$ cat config.mk
export PLATFORM = ihp-sg13g2
export DESIGN_NAME = axis_frame_monitor
export DESIGN_NICKNAME = d
export VERILOG_FILES = /design/src/rtl/axis_mon_pkg.sv /design/src/rtl/axis_mon_sat_counter.sv /design/src/rtl/axis_frame_monitor.sv
export SDC_FILE = /design/constraint.sdc
export NUM_CORES = 1
export LEC_CHECK = 0
export ABC_AREA = 1
export BUFFER_PORTS_ARGS = -buffer_cell sg13g2_buf_2
export CAP_MARGIN = 20
export CORE_MARGIN = 24
export CORE_UTILIZATION = 55
export CTS_CLUSTER_DIAMETER = 120
export DETAILED_ROUTE_END_ITERATION = 10
export GPL_TIMING_DRIVEN = 1
export PLACE_DENSITY = 0.88
export SLEW_MARGIN = 20
export SYNTH_ARGS = -nofsm -noshare
export SYNTH_HDL_FRONTEND = slang
export SYNTH_HIERARCHICAL = 1
export SYNTH_SLANG_ARGS = --single-unit
$ cat constraint.sdc
create_clock -name aclk -period 6.3 [get_ports aclk]
set_input_delay 1.26 -clock aclk [delete_from_list [all_inputs] [get_ports aclk]]
set_output_delay 1.26 -clock aclk [all_outputs]
set_load 0.02 [all_outputs]
$ cat src/rtl/axis_mon_pkg.sv
// Shared definitions for the AXI4-Stream frame monitor: tuser flag positions,
// monitor FSM states and the bit positions of the sticky error vector.
package axis_mon_pkg;

  localparam int TUSER_SOF = 0;
  localparam int TUSER_EOF = 1;
  localparam int TUSER_SOL = 2;
  localparam int TUSER_EOL = 3;

  typedef enum logic [1:0] {
    IDLE = 2'd0,
    LINE = 2'd1,
    GAP  = 2'd2
  } mon_state_t;

  localparam int ERR_W                  = 7;
  localparam int ERR_SOF_UNEXPECTED     = 0;
  localparam int ERR_DATA_OUTSIDE_FRAME = 1;
  localparam int ERR_LINE_LENGTH        = 2;
  localparam int ERR_LINE_COUNT         = 3;
  localparam int ERR_TLAST_MISMATCH     = 4;
  localparam int ERR_TIMEOUT            = 5;
  localparam int ERR_SOL_MISSING        = 6;

endpackage

$ cat src/rtl/axis_mon_sat_counter.sv
// Saturating up-counter with synchronous clear, load-one and increment.
// Priority is clear > load-one > increment; the count sticks at all-ones.
// Ports:
//   clk_i, rst_i : clock and synchronous active-high reset
//   clr_i        : load zero
//   ld1_i        : load one
//   inc_i        : increment (saturating)
//   q_o          : current count
module axis_mon_sat_counter #(
  parameter int W = 16
) (
  input  logic         clk_i,
  input  logic         rst_i,
  input  logic         clr_i,
  input  logic         ld1_i,
  input  logic         inc_i,
  output logic [W-1:0] q_o
);

  function automatic logic [W-1:0] sat_inc(input logic [W-1:0] v);
    return (&v) ? v : v + W'(1);
  endfunction

  logic [W-1:0] cnt_q, cnt_d;

  always_comb begin
    cnt_d = cnt_q;
    if (clr_i)      cnt_d = '0;
    else if (ld1_i) cnt_d = W'(1);
    else if (inc_i) cnt_d = sat_inc(cnt_q);
  end

  always_ff @(posedge clk_i) begin
    if (rst_i) cnt_q <= '0;
    else       cnt_q <= cnt_d;
  end

  assign q_o = cnt_q;

endmodule

$ cat src/rtl/axis_frame_monitor.sv
// Passive AXI4-Stream video frame monitor. Watches beats on the sniffed
// stream, checks line/frame geometry against the cfg inputs, keeps a frame
// count and an XOR checksum, and raises sticky protocol error flags.
// Ports:
//   aclk, aclk_reset           : clock, synchronous active-high reset
//   s_axis_*                   : sniffed stream (inputs only, never driven)
//   cfg_enable                 : 0 forces IDLE and freezes counting
//   cfg_line_beats/frame_lines : expected geometry
//   cfg_timeout                : stall limit in cycles, 0 disables watchdog
//   err_clear                  : clears err_sticky (a same-cycle set wins)
//   in_frame, frame_done, frame_count, last_line_beats, last_frame_lines,
//   frame_checksum, err_sticky, err_pulse : registered status outputs
module axis_frame_monitor
  import axis_mon_pkg::*;
#(
  parameter int AXIS_DATA_WIDTH = 64,
  parameter int AXIS_USER_WIDTH = 4,
  parameter int CNT_WIDTH       = 16,
  parameter int FRAME_CNT_WIDTH = 32
) (
  input  logic                       aclk,
  input  logic                       aclk_reset,
  input  logic                       s_axis_tvalid,
  input  logic                       s_axis_tready,
  input  logic [AXIS_DATA_WIDTH-1:0] s_axis_tdata,
  input  logic [AXIS_USER_WIDTH-1:0] s_axis_tuser,
  input  logic                       s_axis_tlast,
  input  logic                       cfg_enable,
  input  logic [CNT_WIDTH-1:0]       cfg_line_beats,
  input  logic [CNT_WIDTH-1:0]       cfg_frame_lines,
  input  logic [CNT_WIDTH-1:0]       cfg_timeout,
  input  logic                       err_clear,
  output logic                       in_frame,
  output logic                       frame_done,
  output logic [FRAME_CNT_WIDTH-1:0] frame_count,
  output logic [CNT_WIDTH-1:0]       last_line_beats,
  output logic [CNT_WIDTH-1:0]       last_frame_lines,
  output logic [AXIS_DATA_WIDTH-1:0] frame_checksum,
  output logic [ERR_W-1:0]           err_sticky,
  output logic                       err_pulse
);

  function automatic logic [CNT_WIDTH-1:0] sat_inc(input logic [CNT_WIDTH-1:0] v);
    return (&v) ? v : v + CNT_WIDTH'(1);
  endfunction

  mon_state_t                 state_q, state_d;
  logic                       in_frame_q, in_frame_d;
  logic                       frame_done_q, frame_done_d;
  logic [FRAME_CNT_WIDTH-1:0] frame_count_q, frame_count_d;
  logic [CNT_WIDTH-1:0]       last_line_beats_q, last_line_beats_d;
  logic [CNT_WIDTH-1:0]       last_frame_lines_q, last_frame_lines_d;
  logic [AXIS_DATA_WIDTH-1:0] frame_checksum_q, frame_checksum_d;
  logic [AXIS_DATA_WIDTH-1:0] acc_q, acc_d;
  logic [ERR_W-1:0]           err_sticky_q, err_sticky_d;
  logic                       err_pulse_q, err_pulse_d;

  logic beat, active, sof, eof, sol, eol_u, eol;
  logic start, cont, counted, line_end, frame_end, timeout;
  logic [CNT_WIDTH-1:0] beat_cnt, line_cnt, stall_cnt;
  logic [CNT_WIDTH-1:0] beats_this_line, lines_this_frame;
  logic [ERR_W-1:0]     new_err;

  assign beat   = s_axis_tvalid & s_axis_tready & cfg_enable;
  assign active = (state_q != IDLE);
  assign sof    = s_axis_tuser[TUSER_SOF];
  assign eof    = s_axis_tuser[TUSER_EOF];
  assign sol    = s_axis_tuser[TUSER_SOL];
  assign eol_u  = s_axis_tuser[TUSER_EOL];
  // EOF without EOL still closes the line.
  assign eol    = eol_u | eof;

  // start: SOF beat from any state (restarts the frame); cont: in-frame beat.
  assign start     = beat & sof;
  assign cont      = beat & active & ~sof;
  assign counted   = start | cont;
  assign line_end  = counted & eol;
  assign frame_end = counted & eof;

  // The beat counter holds beats already seen in this line, so the closing
  // beat adds one; an SOF beat is always the first beat of line one.
  assign beats_this_line  = sof ? CNT_WIDTH'(1) : sat_inc(beat_cnt);
  assign lines_this_frame = sof ? CNT_WIDTH'(1) : sat_inc(line_cnt);

  assign timeout = cfg_enable & active & ~beat & (cfg_timeout != '0) &
                   (sat_inc(stall_cnt) == cfg_timeout);

  always_comb begin
    new_err = '0;
    new_err[ERR_SOF_UNEXPECTED]     = start & active;
    new_err[ERR_DATA_OUTSIDE_FRAME] = beat & ~active & ~sof;
    new_err[ERR_LINE_LENGTH]        = line_end &
                                      ((beats_this_line != cfg_line_beats) | (eof & ~eol_u));
    new_err[ERR_LINE_COUNT]         = frame_end & (lines_this_frame != cfg_frame_lines);
    new_err[ERR_TLAST_MISMATCH]     = beat & (s_axis_tlast != eol_u);
    new_err[ERR_TIMEOUT]            = timeout;
    new_err[ERR_SOL_MISSING]        = cont & (state_q == GAP) & ~sol;
  end

  axis_mon_sat_counter #(.W(CNT_WIDTH)) u_beat_cnt (
    .clk_i (aclk),
    .rst_i (aclk_reset),
    .clr_i (line_end),
    .ld1_i (start),
    .inc_i (cont),
    .q_o   (beat_cnt)
  );

  axis_mon_sat_counter #(.W(CNT_WIDTH)) u_line_cnt (
    .clk_i (aclk),
    .rst_i (aclk_reset),
    .clr_i (start & ~eol),
    .ld1_i (start & eol),
    .inc_i (cont & eol),
    .q_o   (line_cnt)
  );

  axis_mon_sat_counter #(.W(CNT_WIDTH)) u_stall_cnt (
    .clk_i (aclk),
    .rst_i (aclk_reset),
    .clr_i (~cfg_enable | ~active | beat | timeout | (cfg_timeout == '0)),
    .ld1_i (1'b0),
    .inc_i (1'b1),
    .q_o   (stall_cnt)
  );

  always_comb begin
    state_d            = state_q;
    acc_d              = acc_q;
    frame_done_d       = 1'b0;
    frame_count_d      = frame_count_q;
    last_line_beats_d  = last_line_beats_q;
    last_frame_lines_d = last_frame_lines_q;
    frame_checksum_d   = frame_checksum_q;

    if (start)     acc_d = s_axis_tdata;
    else if (cont) acc_d = acc_q ^ s_axis_tdata;

    if (line_end) last_line_beats_d = beats_this_line;

    if (frame_end) begin
      last_frame_lines_d = lines_this_frame;
      frame_checksum_d   = acc_d;
      frame_count_d      = frame_count_q + FRAME_CNT_WIDTH'(1);
      frame_done_d       = 1'b1;
    end

    if (!cfg_enable)    state_d = IDLE;
    else if (frame_end) state_d = IDLE;
    else if (line_end)  state_d = GAP;
    else if (counted)   state_d = LINE;
    else if (timeout)   state_d = IDLE;

    in_frame_d   = (state_d != IDLE);
    err_sticky_d = (err_clear ? '0 : err_sticky_q) | new_err;
    err_pulse_d  = |(new_err & ~err_sticky_q);
  end

  always_ff @(posedge aclk) begin
    if (aclk_reset) begin
      state_q            <= IDLE;
      in_frame_q         <= 1'b0;
      frame_done_q       <= 1'b0;
      frame_count_q      <= '0;
      last_line_beats_q  <= '0;
      last_frame_lines_q <= '0;
      frame_checksum_q   <= '0;
      acc_q              <= '0;
      err_sticky_q       <= '0;
      err_pulse_q        <= 1'b0;
    end else begin
      state_q            <= state_d;
      in_frame_q         <= in_frame_d;
      frame_done_q       <= frame_done_d;
      frame_count_q      <= frame_count_d;
      last_line_beats_q  <= last_line_beats_d;
      last_frame_lines_q <= last_frame_lines_d;
      frame_checksum_q   <= frame_checksum_d;
      acc_q              <= acc_d;
      err_sticky_q       <= err_sticky_d;
      err_pulse_q        <= err_pulse_d;
    end
  end

  assign in_frame         = in_frame_q;
  assign frame_done       = frame_done_q;
  assign frame_count      = frame_count_q;
  assign last_line_beats  = last_line_beats_q;
  assign last_frame_lines = last_frame_lines_q;
  assign frame_checksum   = frame_checksum_q;
  assign err_sticky       = err_sticky_q;
  assign err_pulse        = err_pulse_q;

endmodule

# --- Word-level counts from Yosys, hierarchy flattened ---
# Cells that the tools add are included.
word_totals:
  elab_cells: 98
  out_inout_bits: 138
  input_bits: 123
  reg_bits: 252
classes:
  eq_ne: 5
  reduce_logical: 15
  muxes: 18
  add_sub_neg: 4
  n_bitwise: 41
op_table:
  columns: ["operator", "count"]
  rows:
  - ["$mux 64", 2]
  - ["$mux 16", 5]
  - ["$xor 64x64->64", 1]
  - ["$add 16x1->16 const B", 3]
  - ["$reduce_and 16->1", 3]
  - ["$add 32x1->32 const B", 1]
  - ["$ne 16x16->1", 2]
  - ["$and 1x1->1", 23]
  - ["$eq 16x16->1", 1]
  - ["$logic_not 16->1", 1]
  - ["$reduce_bool 16->1", 1]
  - ["$mux 2", 5]
  - ["$reduce_bool 2->1", 4]
  - ["$and 7x7->7", 1]
  - ["$mux 7", 1]
  - ["$not 1->1", 7]
  - ["$not 7->7", 1]
  - ["$or 1x1->1", 7]
  - ["$or 7x7->7", 1]
  - ["$reduce_or 7->1", 1]
  - ["$reduce_or 2->1", 3]
  - ["$reduce_or 3->1", 2]
  - ["$mux 1", 5]
  - ["$eq 2x2->1 const B", 1]
  - ["$ne 1x1->1", 1]

# --- Depth between registers and ports, before layout ---
# Gate-level depths: netlist of run 1.
depth:
  ltp_word: 12
  mapped_depth: 27
  ltp_nobuf: 25

# --- By module ---
# The synthesis of run 1 kept the hierarchy.
by_module_without_submodules:
  columns: ["module", "n_inst", "area_per_inst_um2", "cells_each"]
  rows:
  - ["axis_frame_monitor", 1, 19290.7, 1277]
  - ["axis_mon_sat_counter", 3, 1562.2, 108]

# --- Worst setup path after synthesis of run 1 ---
# Ideal clock, no wire load.
synth_timing:
  kind: "input port to flip-flop"
  from: "input s_axis_tvalid"
  to: "register frame_count_q[31], in the netlist frame_count[31]"
  path_slack_ns: 2.978
  setup_time_ns: 0.119
  n_path_buf: 1
  required_ns: 6.181
  cell_stages: 17
  arrival_ns: 3.203
  cell_sequence: "nand2_1 nor2b_2 nand3_1 buf_4 nor3_2 nand4_1 nor3_2 nand4_1 nor3_2 nand4_1 nor3_2 nand4_1 nor2_2 nand3_1 nand2_1 nand2_1 nor2b_2"
synth_via:
  elab_chain_len: 6
synth_lines:
  columns: ["element", "line_no", "text"]
  rows:
  - ["start, declared", "axis_frame_monitor.sv:23", "input logic s_axis_tvalid,"]
  - ["$and 1x1->1 * (2 in a row)", "axis_frame_monitor.sv:64", "assign beat = s_axis_tvalid & s_axis_tready & cfg_enable;"]
  - ["$and 1x1->1 (2 in a row)", "axis_frame_monitor.sv:75", "assign cont = beat & active & ~sof;"]
  - ["$or 1x1->1 *", "axis_frame_monitor.sv:76", "assign counted = start | cont;"]
  - ["$and 1x1->1 *", "axis_frame_monitor.sv:78", "assign frame_end = counted & eof;"]
  - ["end signal, assigned", "axis_frame_monitor.sv:175", "frame_count_q <= frame_count_d;"]
  - ["end, declared", "axis_frame_monitor.sv:50", "logic [FRAME_CNT_WIDTH-1:0] frame_count_q, frame_count_d;"]
# Mark *: on every way between the ends. The rest lies on a longest branch, timed or not.
# A chain may end at the register's enable or synchronous reset.

# --- Final worst setup path of run 1 ---
layout_timing:
  from: "input cfg_enable"
  to: "register frame_count_q[31], in the netlist frame_count[31]"
layout_via:
  elab_chain_len: 5
layout_lines:
  columns: ["element", "line_no", "text"]
  rows:
  - ["start, declared", "axis_frame_monitor.sv:28", "input logic cfg_enable,"]
  - ["$and 1x1->1 *", "axis_frame_monitor.sv:64", null]
  - ["$and 1x1->1 (2 in a row)", "axis_frame_monitor.sv:75", null]
  - ["$or 1x1->1 *", "axis_frame_monitor.sv:76", null]
  - ["$and 1x1->1 *", "axis_frame_monitor.sv:78", null]
# Marks and branches as above.

==> impl_metrics.csv, run 1 <==
group,metric,value,unit
outcome,status,"finished clean",
layout,nets,2306,
floorplan,die_h,257,µm
yosys,synthDistinctLibCells,29,
route,first_pass_iters,5,
yosys,synth-simple-area-share,22.9,%
power_and_ir_drop,static-leakage-power,0.950,µW
timing,post-route-period-util,60.3,%
floorplan,die-width,257,µm
power_and_ir_drop,power_density,122,nW/µm²
critical_path,required,6.47,ns
critical_path,start_kind,"input port",
timing,drv_fanout,0,
layout,drive_gt1_share,15.1,%
critical_path,arrival,3.97,ns
floorplan,coreArea,42500,µm²
global_routing,grt_usage,10.4,%
yosys,synth-compound-area-share,11.5,%
timing,drv_slew,0,
yosys,synth_top_cell_area_share,51.5,%
clocking,cts-htree-levels,3,
timing,rsz0062_at_grt,"false",
timing,maxSlewHeadroom,76.1,%
yosys,syn_avg_cell_area,15.0,µm²
timing,setup_viol,0,
route,viasPerCell,5.51,
timing,setup_tns,0,ns
clocking,insertion_delay,0.29,ns
global_routing,grt_pass1_wl,80200,µm
power_and_ir_drop,finalPower,3660,µW
timing,finClkSkew,0.00742,ns
critical_path,worst_setup_path_end_kind,"register",
route,wl,52800,µm
floorplan,rows,54,
layout,fin_util,70.4,%
place,place.gp.congestion,0.594,
clocking,post_cts_resize_count,0,
layout,syn_to_final_growth,24.8,%
worst_hold_path,hp-class,"register to register",
floorplan,fp.dieArea,65900,µm²
place,port_buffers,260,
yosys,synthMuxAreaShare,0,%
clocking,cts_hold_buf,0,
timing,hold_viol_final,0,
route,drc,0,
place,dp_hpwl,42700,µm
clocking,postCtsSetupRepairBufs,0,
yosys,ys_seq_elements,252,
yosys,yosys.area.top_type,"dfrbpq_1",
yosys,synth_xor_area_share,7.81,%
yosys,synth_comb_area_leader,"simple AND/OR/NAND/NOR gates",
global_routing,first_global_vias,11700,
route,post_drt_wl_per_cell,24.2,µm
floorplan,start_util,56.4,%
timing,layout_min_cycle_time,3.80,ns
power_and_ir_drop,ir_drop,3.36,mV
global_routing,grt_antenna_before_repair,0,
timing,fmax,263,MHz
route,detail-route-antenna-nets,0,
global_routing,gr-total-overflow,0,
route,wl_metal2,27800,µm
yosys,synthCells,1601,
clocking,clock_path_buffers,3,
yosys,ys_top_cells_by_area,"dfrbpq_1 51%, nand2_1 9.5%, xnor2_1 6.8%, a21oi_1 6.4%, nor2_1 5.7%",
floorplan,taps,0,
clocking,cts_sinks,252,
yosys,ys_seq_area_share,51.5,%
critical_path,crit_fanout,8,
yosys,syn-cell-area,24000,µm²
route,wl_metal3,21900,µm
route,num_vias,12000,
clocking,ctsRootBufferMaster,"buf_8",
timing,worstMarginPinSlew,0.599,ns
layout,antennaDiodeCount,0,
floorplan,ios,261,
clocking,cts-buffers-inserted,41,
route,metal4WireLength,3120,µm
route,drt_iter0_drc,868,
clocking,cts_tree,"built",
clocking,cts.clk_slew.worst_paths,0.03,ns
global_routing,grt_max_degree,9,
critical_path,path_class,"input port to register",
yosys,yosysWarnings,6,
run,cap_violations,0,
-- sequential cells by signal (all words and copies together) (netlist names), 2 cells and up --
register,count
err_sticky,7
last_line_beats,16
u_beat_cnt/q_o,16
frame_checksum,64
u_line_cnt/q_o,16
acc_q,64
frame_count,32
u_stall_cnt/q_o,16
state_q,2
last_frame_lines,16
-- through the flow --
stage	instance area (µm²)	hold WS, ns	cells	setup slack, ns
finish	29900	0.300	2182	2.50
global route	29900	0.329	2182	2.20
global placement	28200	0.288	2140	2.48
detailed placement	28200	0.297	2140	2.34
CTS	29900	0.305	2182	2.60
floorplan	25800	0.275	1856	2.98
-- power by group --
group          switching, µW  internal, µW  total [µW]
sequential              8.19          2200        2210
combinational            101          55.5         156
clock                    453           843        1300
total                    562          3100        3660
-- per-layer routing --
layer	up-vias	share of wire (%)	track usage [%]
Metal2	5367	53	26.7
Metal4	0	5.9	0.939
Metal3	408	41	15.3
Metal5	-	0	0
Metal1	6246	-	-
-- worst max-delay path: stages --
cell     delay (ns)
buf_2          0.06
nand2_1        0.06
nor2b_2        0.11
nand3_1        0.11
buf_1          0.21
nor3_2         0.19
nand4_1        0.22
nor3_2         0.17
nand4_1        0.24
nor3_2         0.17
nand4_1        0.25
nor3_2         0.19
nand4_1        0.29
nor2_2         0.15
nand3_1        0.12
nand2_1        0.06
nand2_1        0.06
nor2b_2        0.05
-- Yosys cell counts --
cell / instances
inv_2: 3
nand2_2: 7
buf_4: 7
and2_1: 2
tielo: 1
buf_8: 4
nand2b_1: 16
inv_1: 147
xnor2_1: 112
buf_1: 61
o21ai_1: 134
nand4_1: 23
nor4_1: 3
nor2b_1: 20
or2_1: 3
nor2_2: 7
dfrbpq_1: 252
and3_1: 4
xor2_1: 17
nand2_1: 314
a21o_1: 2
tiehi: 4
a21oi_1: 168
nor2_1: 189
nor3_2: 8
nand3_1: 45
nand3b_1: 1
nor3_1: 44
nor2b_2: 3
-- final cells by class --
cell class	instances	area [µm²]
clock buffer	41	1660
clock inverter	1	10.9
fill	2019	12600
inverter	150	822
multi-input combinational	1122	10100
sequential	252	12300
tie	260	1890
timing repair buffer	356	3060
-- layout by cell type (no fill, tap or decap) --
cell      count
buf_16       32
nor2_1      189
or2_1         3
nand2_1     314
a21o_1        2
inv_2         3
nor3_2        8
nor2b_2       3
tiehi       258
nand2_2       7
buf_8         9
nor2b_1      20
a21oi_1     168
and3_1        4
nand3b_1      1
buf_2       260
nand4_1      23
o21ai_1     134
nor4_1        3
nand2b_1     16
tielo         2
dfrbpq_1    252
nand3_1      45
xor2_1       17
xnor2_1     112
inv_1       147
buf_1        96
and2_1        2
nor3_1       44
nor2_2        7
inv_4         1
-- worst paths after layout --
check | slack [ns] | from | to | depth (start not counted)
max | 2.50 | cfg_enable | frame_count[31] | 18
min | 0.30 | u_stall_cnt/q_o[7] | u_stall_cnt/q_o[7] | 2
max reg2reg | 3.02 | u_stall_cnt/q_o[0] | u_stall_cnt/q_o[3] | 27
min reg2reg | 0.30 | u_stall_cnt/q_o[7] | u_stall_cnt/q_o[7] | 2
-- logic make-up (layout without fill, tap and decap cells) --
family	after synthesis	after routing
compound gates	304	304
xor+xnor	129	129
buf+inv	222	548
flops	252	252
other cells	5	260
simple gates	689	689
No activity file was read; power rests on OpenSTA's default activity.
==> run 2, diff against run 1 <==
--- a/config.mk
+++ b/config.mk
@@ -9,11 +9,11 @@
 export BUFFER_PORTS_ARGS = -buffer_cell sg13g2_buf_2
 export CAP_MARGIN = 20
 export CORE_MARGIN = 24
-export CORE_UTILIZATION = 55
+export CORE_UTILIZATION = 51
 export CTS_CLUSTER_DIAMETER = 120
 export DETAILED_ROUTE_END_ITERATION = 10
 export GPL_TIMING_DRIVEN = 1
-export PLACE_DENSITY = 0.88
+export PLACE_DENSITY = 0.86
 export SLEW_MARGIN = 20
 export SYNTH_ARGS = -nofsm -noshare
 export SYNTH_HDL_FRONTEND = slang
==> constraint.sdc (replaced) <==
create_clock -name aclk -period 3.2 [get_ports aclk]
set_input_delay 0.64 -clock aclk [delete_from_list [all_inputs] [get_ports aclk]]
set_output_delay 0.64 -clock aclk [all_outputs]
set_load 0.02 [all_outputs]
==> run 2 against run 1 <==
Compared with the run above: critical path depth is 1 higher; combinational power is 97% higher; highest routed layer is now Metal5; setup slack worse by 2.3 ns.
==> impl_metrics.csv, run 2 (synthesized netlist as in run 1, its figures left out) <==
group,metric,value,unit
critical_path,path_class,"input port to register",
clocking,cts-htree-levels,3,
critical_path,crit_path_end,"frame_count[29]",
route,drt_iter0_drc,831,
timing,worstMarginPinSlew,0.540,ns
floorplan,ios,261,
timing,fmax,334,MHz
clocking,cts-buffers-inserted,41,
global_routing,grt_max_degree,9,
place,place.gp.congestion,0.560,
critical_path,required,3.37,ns
route,detail-route-antenna-nets,0,
layout,layout.cells.most_common,"nand2_1",
run,cap_violations,0,
global_routing,grt_usage,9.93,%
route,post_drt_wl_per_cell,24.8,µm
route,drc,0,
timing,setup_viol,0,
clocking,cts_tree,"built",
clocking,ctsRootBufferMaster,"buf_8",
worst_hold_path,hp-class,"register to register",
floorplan,coreArea,45800,µm²
clocking,cts_sinks,252,
layout,syn_to_final_growth,25.3,%
clocking,cts_hold_buf,0,
timing,rsz0062_at_grt,"true",
critical_path,crit_start,"cfg_enable",
layout,nets,2319,
critical_path,crit_fanout,4,
route,viasPerCell,5.51,
layout,fin_util,65.6,%
clocking,cts.clk_slew.worst_paths,0.03,ns
power_and_ir_drop,static-leakage-power,1.15,µW
critical_path,worst_setup_path_end_kind,"register",
critical_path,timing.rr.start,"u_stall_cnt/q_o[1]",
route,first_pass_iters,5,
place,post_dp_cell_area,28300,µm²
route,num_vias,12100,
power_and_ir_drop,power_density,240,nW/µm²
floorplan,taps,0,
global_routing,grt_pass1_wl,81700,µm
timing,drv_fanout,0,
layout,fill_cells,2272,
critical_path,regToRegEndpoint,"u_stall_cnt/q_o[13]",
critical_path,r2r_slack,0.25,ns
power_and_ir_drop,ir_drop,5.54,mV
timing,holdWs,0.300,ns
outcome,status,"finished clean",
timing,maxSlewHeadroom,78.5,%
route,wl,54400,µm
floorplan,die_h,265,µm
critical_path,start_kind,"input port",
place,port_buffers,260,
critical_path,arrival,3.16,ns
timing,drv_slew,0,
floorplan,fp.dieArea,70100,µm²
layout,drive_gt1_share,15.6,%
global_routing,grt_antenna_before_repair,0,
floorplan,rows,56,
layout,antennaDiodeCount,0,
critical_path,rr_worst_depth,27,
timing,finClkSkew,0.00593,ns
power_and_ir_drop,finalPower,7220,µW
timing,hold_viol_final,0,
layout,postLayoutCellArea,30000,µm²
clocking,clock_path_buffers,3,
global_routing,gr-total-overflow,0,
timing,post-route-period-util,93.5,%
timing,layout_min_cycle_time,2.99,ns
layout,mostFrequentLayoutCells,"312 x nand2_1, 266 x buf_2, 258 x tiehi",
floorplan,start_util,52.3,%
clocking,insertion_delay,0.29,ns
place,dp_hpwl,44400,µm
floorplan,die-width,265,µm
global_routing,first_global_vias,11900,
run 2: routing by layer:
| metal | share of wire [%] | wire length (µm) | up-vias | track usage [%] |
|---|---|---|---|---|
| Metal4 | 4.5 | 2470 | 4 | 0.390 |
| Metal2 | 54 | 29100 | 5448 | 25.8 |
| Metal3 | 42 | 22700 | 380 | 14.7 |
| Metal5 | 0.048 | 26 | - | 0 |
| Metal1 | - | - | 6270 | - |
run 2: area by class of cell:
| class | count | area [µm²] | area share, % |
|---|---|---|---|
| clock buffers | 41 | 1660 | 5.54 |
| clock inverters | 1 | 10.9 | 0.0362 |
| inverters | 150 | 822 | 2.74 |
| multi-input cells | 1122 | 10200 | 33.8 |
| flip-flops and latches | 252 | 12300 | 41.1 |
| tie cells | 260 | 1890 | 6.28 |
| repair buffers | 369 | 3160 | 10.5 |
run 2: how the worst min path moves through the flow:
stage                             startpoint            endpoint  slack [ns]  depth (start not counted)
after floorplan            u_beat_cnt/q_o[5]   u_beat_cnt/q_o[5]        0.27                          2
after global placement     u_beat_cnt/q_o[7]   u_beat_cnt/q_o[7]        0.29                          2
after detailed placement   u_beat_cnt/q_o[7]   u_beat_cnt/q_o[7]        0.29                          2
after CTS                  u_beat_cnt/q_o[7]   u_beat_cnt/q_o[7]        0.30                          2
after global routing      u_stall_cnt/q_o[5]  u_stall_cnt/q_o[5]        0.32                          2
final                      u_beat_cnt/q_o[7]   u_beat_cnt/q_o[7]        0.30                          2
run 2: power breakdown:
| part | internal [µW] | switching (µW) |
|---|---|---|
| registers | 4330 | 15.8 |
| clock network | 1660 | 900 |
| logic | 110 | 198 |
run 2: stage by stage:
step           TNS (ns)  setup WS (ns)  instances
2_1_floorplan         0          0.498       1856
3_3_place_gp          0         0.0555       2149
3_5_place_dp     -0.107        -0.0820       2149
4_1_cts               0         0.0376       2191
5_1_grt         -0.0801        -0.0283       2195
6_report              0          0.208       2195
run 2: repair_timing:
action / 4_1_cts / 5_1_grt
setup buffers: 0 / 4
endpoints found under the setup margin: 0 / 22
resized for setup: 0 / 8
run 2: critical path, cell delays in order:
cell and delay, ns:
buf_2 0.06, nand2_1 0.06, nor2b_2 0.11, nand3_1 0.18, buf_1 0.18, nor3_2 0.12
nand4_1 0.20, nor3_2 0.16, nand4_1 0.22, nor3_2 0.18, nand4_1 0.22, nor3_2 0.17
nand4_1 0.15, buf_2 0.12, buf_1 0.08, nor3_2 0.11, and2_1 0.12, nor2_1 0.03
nor2_1 0.05
==> run 3, diff against run 2 <==
--- a/config.mk
+++ b/config.mk
@@ -5,15 +5,15 @@
 export SDC_FILE = /design/constraint.sdc
 export NUM_CORES = 1
 export LEC_CHECK = 0
-export ABC_AREA = 1
 export BUFFER_PORTS_ARGS = -buffer_cell sg13g2_buf_2
 export CAP_MARGIN = 20
 export CORE_MARGIN = 24
-export CORE_UTILIZATION = 51
-export CTS_CLUSTER_DIAMETER = 120
+export CORE_UTILIZATION = 53
+export CTS_BUF_LIST = sg13g2_buf_8
+export CTS_CLUSTER_DIAMETER = 30
 export DETAILED_ROUTE_END_ITERATION = 10
 export GPL_TIMING_DRIVEN = 1
-export PLACE_DENSITY = 0.86
+export PLACE_DENSITY = 0.87
 export SLEW_MARGIN = 20
 export SYNTH_ARGS = -nofsm -noshare
 export SYNTH_HDL_FRONTEND = slang
==> run 3 against run 2 <==
Compared with the run above: the run now ends with fanout limit unresolved; first-iteration DRC count grew 37%; maximum frequency rose by 8.9%; global-route usage rose by 1.1 points; critical path depth is 6 lower; critical path type is now register to register; largest power group unchanged.
==> impl_metrics.csv, run 3 <==
group,metric,value,unit
outcome,status,"finished, violations left",
outcome,violations,"fanout limit",
route,num_vias,15000,
clocking,insertion_delay,0.34,ns
layout,antennaDiodeCount,0,
layout,fill_cells,2408,
timing,fmax,364,MHz
critical_path,start_kind,"register",
power_and_ir_drop,p_sw,1460,µW
timing,setup_tns,0,ns
clocking,cts_tree,"built",
route,detail-route-antenna-nets,0,
power_and_ir_drop,p_sw_share,17.1,%
timing,holdWs,0.296,ns
yosys,synthCells,1834,
global_routing,grt_antenna_before_repair,0,
timing,drv_fanout,1,
yosys,yosys.area.top_type,"dfrbpq_1",
yosys,synth_commonest_cells,"318 x nor2_1, 252 x dfrbpq_1, 220 x nand2_1",
clocking,cts.clk_slew.worst_paths,0.02,ns
timing,worstMarginPinSlew,0.473,ns
route,drt_iter0_drc,1138,
yosys,syn-cell-area,27600,µm²
global_routing,first_global_vias,14400,
layout,layout.cells.most_common,"nor2_1",
route,wl,66200,µm
timing,drv_slew,0,
critical_path,crit_fanout,8,
yosys,ys_top_cells_by_area,"dfrbpq_1 45%, xnor2_1 8.4%, nor2_1 8.4%, nand2_1 5.8%, nor3_1 4.6%",
global_routing,grt_pass1_wl,101000,µm
run,cap_violations,0,
place,place.gp.congestion,0.580,
yosys,post-synth-top-count-cell,"nor2_1",
power_and_ir_drop,static-leakage-power,1.22,µW
timing,fin_ws,0.452,ns
critical_path,path_class,"register to register",
critical_path,crit_path_top_delay_cell,"nor4_2",
clocking,cts_hold_buf,0,
worst_hold_path,hp-class,"register to register",
timing,finClkSkew,0.0282,ns
power_and_ir_drop,seq_power_share,50.9,%
critical_path,cp_cell_sequence,"nand4_1, nor4_2, buf_1, and2_1, nor3_1, or4_1, nor4_1, nand3_1, nand2_1, or3_1, buf_1, nor2_1, mux2_1",
timing,maxSlewHeadroom,81.1,%
critical_path,worst_setup_path_end_kind,"register",
layout,syn_to_final_growth,25.7,%
power_and_ir_drop,finalPower,8520,µW
yosys,synth_top_cell_area_share,44.7,%
floorplan,die-width,276,µm
critical_path,cp_num_buf_inv,2,
place,port_buffers,260,
timing,rsz0062_at_grt,"false",
yosys,ys_seq_elements,252,
clocking,clock_path_buffers,3,
route,first_pass_iters,5,
timing,setup_viol,0,
floorplan,fp.dieArea,76300,µm²
yosys,synthDistinctLibCells,38,
layout,fin_util,68.2,%
clocking,cts_sinks,252,
power_and_ir_drop,clockPowerShare,44.7,%
layout,drive_gt1_share,17.2,%
clocking,cts-buffers-inserted,91,
clocking,post_cts_resize_count,0,
timing,hold_viol_final,0,
power_and_ir_drop,power_density,246,nW/µm²
power_and_ir_drop,ir_drop,4.86,mV
route,drc,0,
yosys,ys_seq_area_share,44.7,%
floorplan,coreArea,50800,µm²
floorplan,ios,261,
floorplan,taps,0,
place,dp_hpwl,52400,µm
layout,nets,2581,
clocking,postCtsSetupRepairBufs,0,
critical_path,path_common_cell,"buf_1",
clocking,ctsRootBufferMaster,"buf_8",
floorplan,rows,59,
floorplan,start_util,54.3,%
clocking,cts-htree-levels,4,
floorplan,die_h,276,µm
route,viasPerCell,5.96,
global_routing,grt_usage,11.1,%
route,post_drt_wl_per_cell,26.3,µm
critical_path,cpLargestDelayFamily,"simple AND/OR/NAND/NOR gates",
yosys,yosysWarnings,6,
critical_path,required,3.40,ns
yosys,yosys_most_used_dff,"dfrbpq_1",
layout,mostFrequentLayoutCells,"318 x nor2_1, 264 x buf_2, 255 x tiehi",
place,place_ws,0.561,ns
critical_path,slowest_delay,0.36,ns
power_and_ir_drop,p_int,7060,µW
critical_path,arrival,2.94,ns
timing,layout_min_cycle_time,2.75,ns
timing,post-route-period-util,85.9,%
power_and_ir_drop,combPwrFrac,4.4,%
yosys,syn_avg_cell_area,15.0,µm²
global_routing,gr-total-overflow,0,
global_routing,grt_max_degree,17,
## run 3: cell types whose count changed after synthesis, moves of 22 or more
cell,previous run,this run
nor2_1,189,318
inv_1,147,53
o21ai_1,134,66
xnor2_1,112,160
and2_1,2,27
a21oi_1,168,97
mux2_1,0,24
nor4_1,3,25
buf_2,0,23
nor3_1,44,139
nand2_1,314,220
buf_1,61,94
nand4_1,23,53
## run 3: worst min-delay path, stage by stage, from the launching register on
cell and delay, ns:
dfrbpq_1 0.17, nand2_1 0.04, a21oi_1 0.05
## run 3: cells by family (layout without fill, tap and decap cells)
| logic type | Yosys count | after routing | synth area share, % |
|---|---|---|---|
| simple gates | 975 | 975 | 31.2 |
| flops | 252 | 252 | 44.7 |
| compound gates | 207 | 207 | 7.40 |
| xor+xnor | 194 | 194 | 10.2 |
| buf+inv | 177 | 601 | 4.74 |
| mux | 24 | 24 | 1.58 |
| other cells | 5 | 259 | 0.132 |
## run 3: path summary, 6_finish.rpt
path / startpoint / to / slack (ns) / cells past startpoint
hold reg to reg: last_frame_lines[13] / last_frame_lines[13] / 0.30 / 2
setup / recovery: u_stall_cnt/q_o[3] / u_stall_cnt/q_o[10] / 0.45 / 13
hold / removal: last_frame_lines[13] / last_frame_lines[13] / 0.30 / 2
setup reg to reg: u_stall_cnt/q_o[3] / u_stall_cnt/q_o[10] / 0.45 / 13
## run 3: through the flow
stage | instance area, µm² | std cells
2_1_floorplan | 29400 | 2088
3_3_place_gp | 31800 | 2365
3_5_place_dp | 31800 | 2365
4_1_cts | 34700 | 2512
5_1_grt | 34700 | 2512
6_report | 34700 | 2512
## run 3: layout make-up
cell class	count	area, µm²	area share, %
repair buffers	401	3390	9.77
flip-flops and latches	252	12300	35.6
inverters	53	288	0.832
multi-input cells	1400	13900	40.1
clock buffers	112	2640	7.62
clock inverters	35	243	0.701
tie cells	259	1880	5.42
## run 3: layer usage
layer   GRT usage, %  routed length [µm]  part of all wire (%)
Metal5             0                   6                0.0091
Metal4         0.577                4100                   6.2
Metal3          15.9               26900                    41
Metal2          29.1               35200                    53
## run 3: power groups by stage
stage	combinational (µW)	sequential, µW	clock (µW)
after CTS	363	4330	3820
after detailed placement	359	4370	0
final	374	4330	3810
after global routing	412	4330	3990
after global placement	349	4370	0
after floorplan	195	4380	0
